[config.mk]
export PLATFORM = asap7
export DESIGN_NAME = link_control_flat
export DESIGN_NICKNAME = d
export VERILOG_FILES = /design/src/rtl/link_control_if.sv /design/src/rtl/link_control.sv /design/src/flat_wrapper.sv
export SDC_FILE = /design/constraint.sdc
export NUM_CORES = 1
export LEC_CHECK = 0
export ABC_CLOCK_PERIOD_IN_PS = 335
export BUFFER_PORTS_ARGS = -buffer_cell BUFx2_ASAP7_75t_R
export CAP_MARGIN = 15
export CORE_UTILIZATION = 45
export CORNER = TC
export CTS_CLUSTER_SIZE = 24
export DETAILED_ROUTE_END_ITERATION = 8
export PLACE_DENSITY = 0.79
export SLEW_MARGIN = 20
export SYNTH_ARGS = -nofsm -noshare
export SYNTH_HDL_FRONTEND = slang
export SYNTH_SLANG_ARGS = --single-unit
[constraint.sdc]
# times in ps, capacitances in fF
create_clock -name clock -period 335 [get_ports clock]
set_input_delay 67 -clock clock [delete_from_list [all_inputs] [get_ports clock]]
set_output_delay 67 -clock clock [all_outputs]
set_load 5 [all_outputs]
[src/rtl/link_control_if.sv]
// Signal bundle between the Link sequencer (slave side) and the input/datapath logic (master side).
interface link_control_if;
    logic       frame_tick;
    logic       btn_up, btn_down, btn_left, btn_right, btn_attack;
    logic [7:0] link_x, link_y;
    logic       draw_done;
    logic       init, idle, attack;
    logic       move_up, move_down, move_left, move_right;
    logic       draw_char, frame_done, frame_overrun, draw_error;

    modport master (
        output frame_tick, btn_up, btn_down, btn_left, btn_right, btn_attack,
        output link_x, link_y, draw_done,
        input  init, idle, attack, move_up, move_down, move_left, move_right,
        input  draw_char, frame_done, frame_overrun, draw_error
    );

    modport slave (
        input  frame_tick, btn_up, btn_down, btn_left, btn_right, btn_attack,
        input  link_x, link_y, draw_done,
        output init, idle, attack, move_up, move_down, move_left, move_right,
        output draw_char, frame_done, frame_overrun, draw_error
    );
endinterface

[src/rtl/link_control.sv]
// Link character sequencer: frame-paced move/attack strobes with map-edge clamping and draw handshake.
// Optional draw watchdog enabled by defining LINK_DRAW_TIMEOUT_EN.
module link_control #(
    parameter int MAP_W         = 256,
    parameter int MAP_H         = 176,
    parameter int SPRITE        = 16,
    parameter int ATTACK_FRAMES = 8,
    parameter int TIMEOUT_CYC   = 1024
) (
    input  logic           clock,
    input  logic           reset,
    link_control_if.slave  lc
);
    localparam logic [8:0] MAX_X    = 9'(MAP_W - SPRITE);
    localparam logic [8:0] MAX_Y    = 9'(MAP_H - SPRITE);
    localparam logic [7:0] ATK_LOAD = 8'(ATTACK_FRAMES - 1);

    // Reject configurations the counters cannot represent.
    if (ATTACK_FRAMES < 1 || ATTACK_FRAMES > 255 || TIMEOUT_CYC < 1) begin : g_bad_param
        $error("link_control: parameter out of range");
    end

    typedef enum logic [2:0] {
        S_RESET, S_INIT, S_WAIT, S_DECIDE, S_ATK, S_MOVE, S_DRAW, S_FIN
    } state_t;

    state_t     state;
    logic [7:0] atk_cnt;
    logic       init_r, idle_r, attack_r, draw_r, done_r, overrun_r;
    logic [3:0] move_r;     // {up, down, left, right}
    logic [3:0] move_sel;
    logic       any_move;

    // Highest-priority pressed direction wins; if it is clamped, nothing moves.
    always_comb begin
        move_sel = 4'b0000;
        if (lc.btn_up)
            move_sel = ({1'b0, lc.link_y} != 9'd0)  ? 4'b1000 : 4'b0000;
        else if (lc.btn_down)
            move_sel = ({1'b0, lc.link_y} <  MAX_Y) ? 4'b0100 : 4'b0000;
        else if (lc.btn_left)
            move_sel = ({1'b0, lc.link_x} != 9'd0)  ? 4'b0010 : 4'b0000;
        else if (lc.btn_right)
            move_sel = ({1'b0, lc.link_x} <  MAX_X) ? 4'b0001 : 4'b0000;
    end

    assign any_move = lc.btn_up | lc.btn_down | lc.btn_left | lc.btn_right;

`ifdef LINK_DRAW_TIMEOUT_EN
    localparam int TW = $clog2(TIMEOUT_CYC) + 1;
    logic [TW-1:0] draw_cyc;
    logic          draw_err_r;
`endif

    always_ff @(posedge clock or posedge reset) begin
        if (reset) begin
            state     <= S_RESET;
            atk_cnt   <= 8'd0;
            init_r    <= 1'b0;
            idle_r    <= 1'b0;
            attack_r  <= 1'b0;
            move_r    <= 4'b0000;
            draw_r    <= 1'b0;
            done_r    <= 1'b0;
            overrun_r <= 1'b0;
`ifdef LINK_DRAW_TIMEOUT_EN
            draw_cyc   <= '0;
            draw_err_r <= 1'b0;
`endif
        end else begin
            // Outputs are registered alongside the state they belong to.
            init_r   <= 1'b0;
            idle_r   <= 1'b0;
            attack_r <= 1'b0;
            move_r   <= 4'b0000;
            draw_r   <= 1'b0;
            done_r   <= 1'b0;

            if (lc.frame_tick && state != S_WAIT)
                overrun_r <= 1'b1;

`ifdef LINK_DRAW_TIMEOUT_EN
            if (state != S_DRAW)
                draw_cyc <= '0;
`endif

            case (state)
                S_RESET: begin
                    state  <= S_INIT;
                    init_r <= 1'b1;
                end
                S_INIT: begin
                    state  <= S_DRAW;
                    draw_r <= 1'b1;
                end
                S_WAIT: begin
                    if (lc.frame_tick) state <= S_DECIDE;
                    else               idle_r <= 1'b1;
                end
                S_DECIDE: begin
                    if (atk_cnt != 8'd0) begin
                        atk_cnt  <= atk_cnt - 8'd1;
                        state    <= S_ATK;
                        attack_r <= 1'b1;
                    end else if (lc.btn_attack) begin
                        atk_cnt  <= ATK_LOAD;
                        state    <= S_ATK;
                        attack_r <= 1'b1;
                    end else if (any_move) begin
                        state  <= S_MOVE;
                        move_r <= move_sel;
                    end else begin
                        state  <= S_DRAW;
                        draw_r <= 1'b1;
                    end
                end
                S_ATK, S_MOVE: begin
                    state  <= S_DRAW;
                    draw_r <= 1'b1;
                end
                S_DRAW: begin
                    if (lc.draw_done) begin
                        state  <= S_FIN;
                        done_r <= 1'b1;
`ifdef LINK_DRAW_TIMEOUT_EN
                    end else if (draw_cyc == TW'(TIMEOUT_CYC - 1)) begin
                        state      <= S_FIN;
                        done_r     <= 1'b1;
                        draw_err_r <= 1'b1;
                    end else begin
                        draw_cyc <= draw_cyc + 1'b1;
                        draw_r   <= 1'b1;
`else
                    end else begin
                        draw_r <= 1'b1;
`endif
                    end
                end
                S_FIN: begin
                    state  <= S_WAIT;
                    idle_r <= 1'b1;
                end
                default: state <= S_RESET;
            endcase
        end
    end

    assign lc.init          = init_r;
    assign lc.idle          = idle_r;
    assign lc.attack        = attack_r;
    assign lc.move_up       = move_r[3];
    assign lc.move_down     = move_r[2];
    assign lc.move_left     = move_r[1];
    assign lc.move_right    = move_r[0];
    assign lc.draw_char     = draw_r;
    assign lc.frame_done    = done_r;
    assign lc.frame_overrun = overrun_r;
`ifdef LINK_DRAW_TIMEOUT_EN
    assign lc.draw_error    = draw_err_r;
`else
    assign lc.draw_error    = 1'b0;
`endif
endmodule

[src/flat_wrapper.sv]
// flat-port wrapper written by rule: the top's interface ports become plain ports
module link_control_flat 
#(
    parameter int MAP_W         = 256,
    parameter int MAP_H         = 176,
    parameter int SPRITE        = 16,
    parameter int ATTACK_FRAMES = 8,
    parameter int TIMEOUT_CYC   = 1024
)
  (clock, reset, lc_frame_tick, lc_btn_up, lc_btn_down, lc_btn_left, lc_btn_right, lc_btn_attack, lc_link_x, lc_link_y, lc_draw_done, lc_init, lc_idle, lc_attack, lc_move_up, lc_move_down, lc_move_left, lc_move_right, lc_draw_char, lc_frame_done, lc_frame_overrun, lc_draw_error);
  link_control_if lc_i ();
  input  logic clock;
  input  logic reset;
  input wire logic [$bits(lc_i.frame_tick)-1:0] lc_frame_tick;
  input wire logic [$bits(lc_i.btn_up)-1:0] lc_btn_up;
  input wire logic [$bits(lc_i.btn_down)-1:0] lc_btn_down;
  input wire logic [$bits(lc_i.btn_left)-1:0] lc_btn_left;
  input wire logic [$bits(lc_i.btn_right)-1:0] lc_btn_right;
  input wire logic [$bits(lc_i.btn_attack)-1:0] lc_btn_attack;
  input wire logic [$bits(lc_i.link_x)-1:0] lc_link_x;
  input wire logic [$bits(lc_i.link_y)-1:0] lc_link_y;
  input wire logic [$bits(lc_i.draw_done)-1:0] lc_draw_done;
  output wire logic [$bits(lc_i.init)-1:0] lc_init;
  output wire logic [$bits(lc_i.idle)-1:0] lc_idle;
  output wire logic [$bits(lc_i.attack)-1:0] lc_attack;
  output wire logic [$bits(lc_i.move_up)-1:0] lc_move_up;
  output wire logic [$bits(lc_i.move_down)-1:0] lc_move_down;
  output wire logic [$bits(lc_i.move_left)-1:0] lc_move_left;
  output wire logic [$bits(lc_i.move_right)-1:0] lc_move_right;
  output wire logic [$bits(lc_i.draw_char)-1:0] lc_draw_char;
  output wire logic [$bits(lc_i.frame_done)-1:0] lc_frame_done;
  output wire logic [$bits(lc_i.frame_overrun)-1:0] lc_frame_overrun;
  output wire logic [$bits(lc_i.draw_error)-1:0] lc_draw_error;
  assign lc_i.frame_tick = lc_frame_tick;
  assign lc_i.btn_up = lc_btn_up;
  assign lc_i.btn_down = lc_btn_down;
  assign lc_i.btn_left = lc_btn_left;
  assign lc_i.btn_right = lc_btn_right;
  assign lc_i.btn_attack = lc_btn_attack;
  assign lc_i.link_x = lc_link_x;
  assign lc_i.link_y = lc_link_y;
  assign lc_i.draw_done = lc_draw_done;
  assign lc_init = lc_i.init;
  assign lc_idle = lc_i.idle;
  assign lc_attack = lc_i.attack;
  assign lc_move_up = lc_i.move_up;
  assign lc_move_down = lc_i.move_down;
  assign lc_move_left = lc_i.move_left;
  assign lc_move_right = lc_i.move_right;
  assign lc_draw_char = lc_i.draw_char;
  assign lc_frame_done = lc_i.frame_done;
  assign lc_frame_overrun = lc_i.frame_overrun;
  assign lc_draw_error = lc_i.draw_error;
  link_control #(.MAP_W(MAP_W), .MAP_H(MAP_H), .SPRITE(SPRITE), .ATTACK_FRAMES(ATTACK_FRAMES), .TIMEOUT_CYC(TIMEOUT_CYC)) u_core (.clock(clock), .reset(reset), .lc(lc_i));
endmodule
; ---- After elaboration in Yosys (flattened, before gate mapping)
; Cells that the tools add are included.
[classes]
magnitude_cmp = 2
n_addsub = 1
bitwise = 3
reduce_logical = 9
eq_ne = 10
n_mux = 33
[ops]
columns = operator, n
row1 = 4-bit two-way mux, 9
row2 = 8-bit nonzero test, 3
row3 = 3-bit case mux with 6 select lines, 1
row4 = "8-bit < comparator, second input constant", 2
row5 = 8-bit two-way mux, 2
row6 = 3-bit two-way mux, 5
row7 = "3-bit == test, second input constant", 4
row8 = 1-bit two-way mux, 12
row9 = "8-bit by 1-bit subtractor with 8-bit output, second input constant", 1
row10 = "3-bit by 2-bit == test with 1-bit output, second input constant", 2
row11 = 2-bit two-way mux, 2
row12 = "2-bit != test, second input constant", 2
row13 = 2-bit AND reduction, 2
row14 = "3-bit by 1-bit == test with 1-bit output, second input constant", 1
row15 = 3-bit zero test, 1
row16 = "3-bit by 2-bit != test with 1-bit output, second input constant", 1
row17 = 1-bit bitwise OR, 3
row18 = 1-bit case mux with 3 select lines, 1
row19 = 3-bit OR reduction, 1
row20 = 1-bit case mux with 2 select lines, 1
row21 = 2-bit nonzero test, 1
row22 = 1-bit logical AND, 1
[totals]
register_bits = 21
inputBits = 25
output_inout_bits = 11
wordCells = 67

; ---- Depth between registers and ports, before layout
; Gate-level depths: netlist of run 1.
[depth]
ltp_word = 10
mapped_depth = 5
depth_no_buf = 4

; ---- Worst setup path after synthesis of run 1
; OpenSTA, ideal clock, no wires.
[synth_timing]
kind = register to register
startpoint = register u_core.atk_cnt[0]
endpoint = register u_core.move_r[0]
setup_time_ps = 22.0
setup_slack_ps = 90.7
arrival_time_ps = 222.2
synth_period_minus_slack_ps = 244.3
n_path_buf = 0
path_stages_with_launch = 5
cell_sequence = DFFASRHQNx1 AND4x2 AND3x2 AND3x4 AND5x2
[synth_via]
elab_chain_cells = 3
[synth_lines]
columns = element, line
row1 = "start, declared", link_control.sv:28  ; logic [7:0] atk_cnt;
row2 = "start signal, assigned", link_control.sv:102  ; atk_cnt <= atk_cnt - 8'd1;
row3 = 8-bit nonzero test, link_control.sv:101  ; if (atk_cnt != 8'd0) begin
row4 = 4-bit two-way mux, link_control.sv:101
row5 = 4-bit two-way mux, link_control.sv:87  ; case (state)
row6 = "end signal, assigned", link_control.sv:111  ; move_r <= move_sel;
row7 = "end, declared", link_control.sv:30  ; logic [3:0] move_r;
; No other way between the ends.
; A chain may end at the register's enable or synchronous reset.

; ---- Worst setup path in the final report of run 1
[layout_timing]
startpoint = register u_core.state[1]
endpoint = register u_core.move_r[0]
[layout_via]
elab_chain_cells = 2
[layout_lines]
columns = element, line
row1 = "start, declared", link_control.sv:27  ; state_t state;
row2 = "start signal, assigned", link_control.sv:57  ; state <= S_RESET;
row3 = "start signal, assigned", link_control.sv:89  ; state <= S_INIT;
row4 = "start signal, assigned", link_control.sv:93  ; state <= S_DRAW;
row5 = 3-bit by 2-bit == test with 1-bit output, link_control.sv:87
row6 = 4-bit two-way mux, link_control.sv:87
; No other way between the ends.

==> metrics.md, run 1 <==
| Metric | Value |
|---|---|
| Worst vdd ir | 6.77 mV |
| Synth area leader | DFFASRHQNx1 |
| Fin util | 62.2% |
| GP Congestion | 0.512 |
| Layout cell share with drive strength beyond 1 | 35.0% |
| CP Max Fanout | 9 |
| IO Port Bufs | 34 |
| Gr usage total | between 5 and 6% |
| Synth top area cells | DFFASRHQNx1 50%, INVx1 5.5%, AO21x1 3.3% |
| Vias in the first global route | 1132 |
| R2R depth | 4 |
| Reg2Reg Setup Slack | 74 ps |
| Via count | around 1200 |
| CTS clk-pin slew, worst paths | approximately 37 ps |
| Cell-internal power | 161 uW |
| Logic gate share of total power | 38.2% |
| Cts bufs inserted | 3 |
| Sink Count | 21 |
| Synth top area share | between 40% and 50% |
| Fin. max-slew vios | 0 |
| DR vias/cell | 5.65 |
| CTS tree | done |
| DRT iter0 DRCs | 21 |
| Die X | 7.96 um |
| Switching power total | roughly 98 uW |
| Mean area per synthesized cell | 0.148 um2 |
| Resized Gates After CTS | 0 |
| Finished Layout Cells | around 200 |
| CP arrival | 296 ps |
| First-pass GRT wire length | 456 um |
| Htree depth | 1 |
| Slew @ Worst Pin | around 180 ps |
| Clock buffer depth | 2 |
| Clock power share | 17.1% |
| #FFs+latches synth | 21 |
| Hold Crit Depth | 2 |
| Switching part of the total | 37.8% |
| Post-synthesis cell type count | 29 |
| RSZ-0062 raised after global routing | false |
| Min Tclk post-route | 261 ps |
| Critical path class | reg2reg |
| Starting Density | a little under half |
| Relative slew slack | 44.3% |
| Full die area | 63.3 um2 |
| Grt ovf | 0 |
| Crit-path max cell delay | 99 ps |
| Register share of total power | roughly 45% |
| Height of the die | around 8.0 um |
| Antenna diodes | 0 |
| ANT nets after route | 0 |
| # setup viols final | 0 |
| Hold Slack | 31.5 ps |
| Max-cap violations | 0 |
| Crit path cell chain | NOR2x2 -> AND3x2 -> AND3x4 -> AND5x2 |
| Worst Hold Class | in2reg |
| Status | finished, final reports clean |
| Cell Rows | 21 |
| Worst-Skew Late Latency | 48 ps |
| Syn Std Cell Area | 16.0 um2 |
| Setup TNS | 0 ps |
| Placed wire-length estimate | 231 um |
| Synth Warn # | 1 |
| CP max-delay cell | DFFASRHQNx1 |
| Hold path endpoint | u_core.lc.frame_done |
| Reg-to-Reg End | u_core.move_r[0] |
| Reg2reg start | u_core.state[1] |
| Post-synth ARST share | between 90% and 100% |
| Hold Startpoint | lc_draw_done |
| Core box area | 33.4 um2 |
| Avg WL per Cell | 1.35 um |
| Ys flop type | DFFASRHQNx1 |
| DRC viols | 0 |
| Crit share post-route | 77.8% |
| Fin. Hold Viols | 0 |
| Layout area overhead | 29.8% |
| Postcts setup bufs | 0 |
| Syn Inst Count | 108 |
| Filler cells | 189 |
| Max Clock Freq | ~3800 MHz |
| Drt pass-1 iters | 2 |
| Io pins | 36 |
| Largest net degree at the start of global routing | 22 |
| Sequential share of the synthesized area | 49.8% |
| Root Driver | BUFx2 |
| Hold_buf cts | 0 |
| Req. time, crit path | 370 ps |
| Leak pwr | 13.7 nW |
| Placed Instances | ~200 |
| Launching element type of the critical path | flop |
| Post-layout nets | 189 |
| Pwr Density | 12500 mW/mm2 |
| Final Routed Wirelength | 276 um |
| Crit end category | flop |
| Clk_skew | 5.31 ps |
-- kinds of logic after synthesis --
| group | after synthesis | share of synthesized area [%] |
|---|---|---|
| other | 2 | 0.547 |
| AOI/OAI and AO/OA | 18 | 12.0 |
| and+or+nand+nor | 40 | 27.1 |
| DFF | 21 | 49.8 |
| buffers and inverters | 24 | 7.48 |
| xor gates and xnor gates | 3 | 3.10 |
-- metrics by stage --
step / cell area (um2) / total power [mW] / setup slack (ps)
2_1_floorplan: 16.9 / 0.199 / 90.7
3_3_place_gp: 20.3 / 0.215 / 81.1
3_5_place_dp: 20.3 / 0.217 / 76.8
4_1_cts: 20.7 / 0.259 / 75.3
5_1_grt: 20.7 / 0.267 / 68.7
6_report: 20.7 / 0.259 / 74.3
-- power by group through the flow --
stage / clock network, mW / registers, mW / logic (mW)
after global placement: 0 / 0.118 / 0.0972
after global routing: 0.0471 / 0.117 / 0.103
final: 0.0443 / 0.116 / 0.0988
after detailed placement: 0 / 0.118 / 0.0982
after floorplan: 0 / 0.108 / 0.0908
after CTS: 0.0447 / 0.116 / 0.0987
-- critical path, delay by kind of cell, from the launching register on --
kind | cells | cell delay [ps]
flops | 1 | 99
simple gates | 4 | 147
-- area by class of cell --
class | count | area, um2 | area share (%)
multi-input combinational | 61 | 6.74 | 32.5
tie | 22 | 0.962 | 4.64
timing repair buffer | 35 | 2.57 | 12.4
sequential | 21 | 7.96 | 38.4
inverter | 20 | 0.875 | 4.22
tap | 42 | 1.22 | 5.90
clock buffer | 4 | 0.423 | 2.04
-- cell usage after synthesis, types with 3 or more instances --
cell type and instances:
AND2x2 3, AND3x1 4, AND4x1 5, AND4x2 3
AND5x1 3, AO21x1 6, AOI21x1 4, DFFASRHQNx1 21
INVx1 20, NAND2x1 5, NOR2x1 3, OA21x2 3
OAI21x1 3, OR4x1 3
-- worst max-delay path by stage --
| stage | from | to | slack, ps | cells past startpoint |
|---|---|---|---|---|
| 2_1_floorplan | u_core.atk_cnt[0] | u_core.move_r[0] | 91 | 4 |
| 3_3_place_gp | u_core.state[1] | u_core.move_r[0] | 81 | 4 |
| 3_5_place_dp | u_core.state[1] | u_core.move_r[0] | 77 | 4 |
| 4_1_cts | u_core.state[1] | u_core.move_r[0] | 75 | 4 |
| 5_1_grt | u_core.state[1] | u_core.move_r[0] | 69 | 4 |
| 6_report | u_core.state[1] | u_core.move_r[0] | 74 | 4 |
-- layout by cell type (no fill, tap or decap) --
cell          n
XNOR2x1       1
TIELOx1       1
TIEHIx1      21
NOR2x2        1
NOR2x1        3
NAND2x1       5
NAND3x1       1
AND3x4        1
OAI21x1       3
AND5x1        3
OR2x2         2
AND5x2        1
AND4x2        3
OA21x2        3
BUFx2        37
AND3x1        4
OR3x1         1
AND2x2        3
AO22x1        2
AO21x1        6
XNOR2x2       2
OR4x1         3
AOI21x1       4
BUFx10        1
DFFASRHQNx1  21
OR5x1         2
AND3x2        2
INVx1        20
BUFx3         1
AND4x1        5
-- flip-flops by register name (all words and copies together), names as in the netlist --
register and cells:
u_core.lc.attack 1, u_core.atk_cnt 8, u_core.lc.draw_char 1, u_core.lc.frame_done 1, u_core.lc.frame_overrun 1, u_core.lc.idle 1
u_core.state 3, u_core.move_r 4, u_core.lc.init 1
-- layer usage --
metal / routed length [um] / vias to the layer above / GRT usage, %
M5: 19 / 0 / 3.82
M6: 0 / 0 / 0
M7: 0 / - / 0
M1: - / 452 / -
M2: 86 / 635 / 9.95
M4: 31 / 19 / 3.21
M3: 137 / 52 / 12.1
No activity file was read; power rests on OpenSTA's default activity.
==> run 2, diff against run 1 <==
--- a/config.mk
+++ b/config.mk
@@ -5,14 +5,14 @@
 export SDC_FILE = /design/constraint.sdc
 export NUM_CORES = 1
 export LEC_CHECK = 0
-export ABC_CLOCK_PERIOD_IN_PS = 335
+export ABC_CLOCK_PERIOD_IN_PS = 210
 export BUFFER_PORTS_ARGS = -buffer_cell BUFx2_ASAP7_75t_R
 export CAP_MARGIN = 15
 export CORE_UTILIZATION = 45
 export CORNER = TC
 export CTS_CLUSTER_SIZE = 24
 export DETAILED_ROUTE_END_ITERATION = 8
-export PLACE_DENSITY = 0.79
+export PLACE_DENSITY = 0.82
 export SLEW_MARGIN = 20
 export SYNTH_ARGS = -nofsm -noshare
 export SYNTH_HDL_FRONTEND = slang
==> constraint.sdc (replaced) <==
# times in ps, capacitances in fF
create_clock -name clock -period 210 [get_ports clock]
set_input_delay 42 -clock clock [delete_from_list [all_inputs] [get_ports clock]]
set_output_delay 42 -clock clock [all_outputs]
set_load 5 [all_outputs]
==> run 2 against run 1 <==
  * The run now ends with setup timing unresolved
  * Utilization grew 5.3 points
  * Non-clock buffer count is 19 higher
  * Sequential power increased by 44%
  * Fmax rose by 17%
  * Routed wire length grew 4.7%
  * Global-route usage up 0.13 points
  * First-iteration DRC count fell by 52%
  * Hold slack worse by 22 ps
  * Flip-flop and latch count stayed put
  * Critical path depth stayed put
  * Largest power group is now combinational cells
==> metrics.md, run 2 (same netlist as run 1, synthesis figures left out) <==
| Metric | Value |
|---|---|
| Most flops, register | u_core.atk_cnt |
| IO Port Bufs | 34 |
| Leak pwr | around 17 nW |
| Cts bufs inserted | 3 |
| CTS tree | done |
| Cell Rows | 21 |
| Worst-Skew Late Latency | 47 ps |
| Most frequent cells in the layout | 38 x BUFx2, 21 x DFFASRHQNx1, 21 x TIEHIx1 |
| ANT nets after route | 0 |
| Buf/Inv on CP | 0 |
| Crit-path max cell delay | 66 ps |
| Register share of total power | roughly two fifths |
| Switching power total | about 160 uW |
| Status | complete, but fails checks |
| CP arrival | 253 ps |
| First-pass GRT wire length | about 490 um |
| Layout area overhead | 40.9% |
| Final Routed Wirelength | 289 um |
| Fin util | 67.5% |
| Core box area | ~33 um2 |
| Clock power share | 12.3% |
| Crit path cell chain | AND4x2 -> AND3x4 -> AND3x4 -> AND4x2 |
| Fin. max-slew vios | 0 |
| Filler cells | 187 |
| Root Driver | BUFx2 |
| Via count | approximately 1200 |
| Full die area | around 63 um2 |
| Gr usage total | 6.01% |
| Height of the die | about 8 um |
| Die X | 7.96 um |
| Largest net degree at the start of global routing | 22 |
| GP Congestion | 0.559 |
| Slew @ Worst Pin | roughly 67 ps |
| Avg WL per Cell | 1.29 um |
| Most common cell after layout, fill and taps aside | BUFx2 |
| Biggest regs | u_core.atk_cnt (8), u_core.move_r (4), u_core.state (3) |
| Max-cap violations | 0 |
| Io pins | 36 |
| Max Clock Freq | 4480 MHz |
| Clock buffer depth | 2 |
| Antenna diodes | 0 |
| Critical path class | reg2reg |
| Switching part of the total | 37.6% |
| Register area | around 8.0 um2 |
| Drt pass-1 iters | 2 |
| DR vias/cell | 5.43 |
| Max reg flops | 8 |
| RSZ-0062 raised after global routing | true |
| Post-layout nets | 208 |
| Layout cell share with drive strength beyond 1 | 42.9% |
| Logic gate share of total power | 48.9% |
| CP Max Fanout | 7 |
| Min Tclk post-route | 223 ps |
| Worst vdd ir | 13.8 mV |
| Placed Instances | 218 |
| Clk_skew | 4.77 ps |
| Fin. Hold Viols | 0 |
| Hold Slack | roughly 9.5 ps |
| Worst Hold Class | in2reg |
| CTS clk-pin slew, worst paths | about 35 ps |
| Crit end category | flop |
| Crit-path leading delay family | simple AND/OR/NAND/NOR gates |
| Cell-internal power | 270 uW |
| Relative slew slack | 79.1% |
| Sink Count | 21 |
| DRC viols | 0 |
| CP max-delay cell | DFFASRHQNx1 |
| Hold_buf cts | 0 |
| Finished Layout Cells | between 200 and 250 |
| Vias in the first global route | 1259 |
| Launching element type of the critical path | flop |
| DRT iter0 DRCs | 10 |
| Placed wire-length estimate | about 240 um |
| Pwr Density | between 15000 and 20000 mW/mm2 |
| Htree depth | 1 |
| Failing checks | setup timing |
| Area of the multi-input gates | about 7 um2 |
| Crit share post-route | 106% |
| Req. time, crit path | 240 ps |
| Fin worst setup slack | -13.4 ps |
| Grt ovf | 0 |
| Starting Density | 47.9% |
| # setup viols final | 11 |
[run 2: final timing paths]
kind	from	endpoint	slack (ps)	depth (start not counted)
max	u_core.atk_cnt[1]	u_core.move_r[1]	-13	4
min	lc_draw_done	u_core.lc.frame_done	10	2
max reg2reg	u_core.atk_cnt[1]	u_core.move_r[1]	-13	4
min reg2reg	u_core.lc.frame_overrun	u_core.lc.frame_overrun	67	2
max in group asynchronous	reset	u_core.lc.frame_overrun	171	3
min in group asynchronous	reset	u_core.atk_cnt[1]	15	3
[run 2: layer usage]
layer | routed length [um] | part of all wire, % | track usage, %
M3 | 139 | 48 | 12.6
M2 | 101 | 35 | 11.6
M4 | 38 | 13 | 3.28
M6 | 0 | 0 | 0
M5 | 9 | 3.1 | 1.98
M7 | 0 | 0 | 0
[run 2: layout make-up]
cell class / count / area share, %
clock buffer: 4 / 1.30
inverter: 20 / 3.89
multi-input combinational: 61 / 30.7
sequential: 21 / 35.4
tap: 42 / 5.44
tie: 22 / 4.27
timing repair buffer: 54 / 19.0
[run 2: timing repair]
| item | CTS | global route |
|---|---|---|
| setup endpoints to repair | 9 | 12 |
| gates resized for setup | 0 | 2 |
| setup buffers | 1 | 1 |
| pin swaps | 4 | 1 |
| gates cloned | 0 | 0 |
[run 2: power groups by stage]
stage | registers (mW) | logic, mW | clock network [mW]
after floorplan | 0.173 | 0.146 | 0
after global placement | 0.170 | 0.205 | 0
after detailed placement | 0.171 | 0.208 | 0
after CTS | 0.167 | 0.211 | 0.0545
after global routing | 0.169 | 0.220 | 0.0577
final | 0.167 | 0.211 | 0.0534
[run 2: worst register-to-register path, stage delays in order (launching register included)]
cell         delay [ps]
DFFASRHQNx1          66
AND4x2               42
AND3x4               30
AND3x4               33
AND4x2               34
[run 2: per-stage QoR]
step / worst slack, ps / total power, mW / setup TNS, ps / cell area [um2]
2_1_floorplan: -22.0 / 0.319 / -178 / 17.0
3_5_place_dp: -12.4 / 0.379 / -55.1 / 21.9
5_1_grt: -17.2 / 0.447 / -146 / 22.5
4_1_cts: -12.9 / 0.433 / -76.5 / 22.3
6_report: -13.4 / 0.432 / -85.9 / 22.5
3_3_place_gp: -7.63 / 0.375 / -23.4 / 21.9
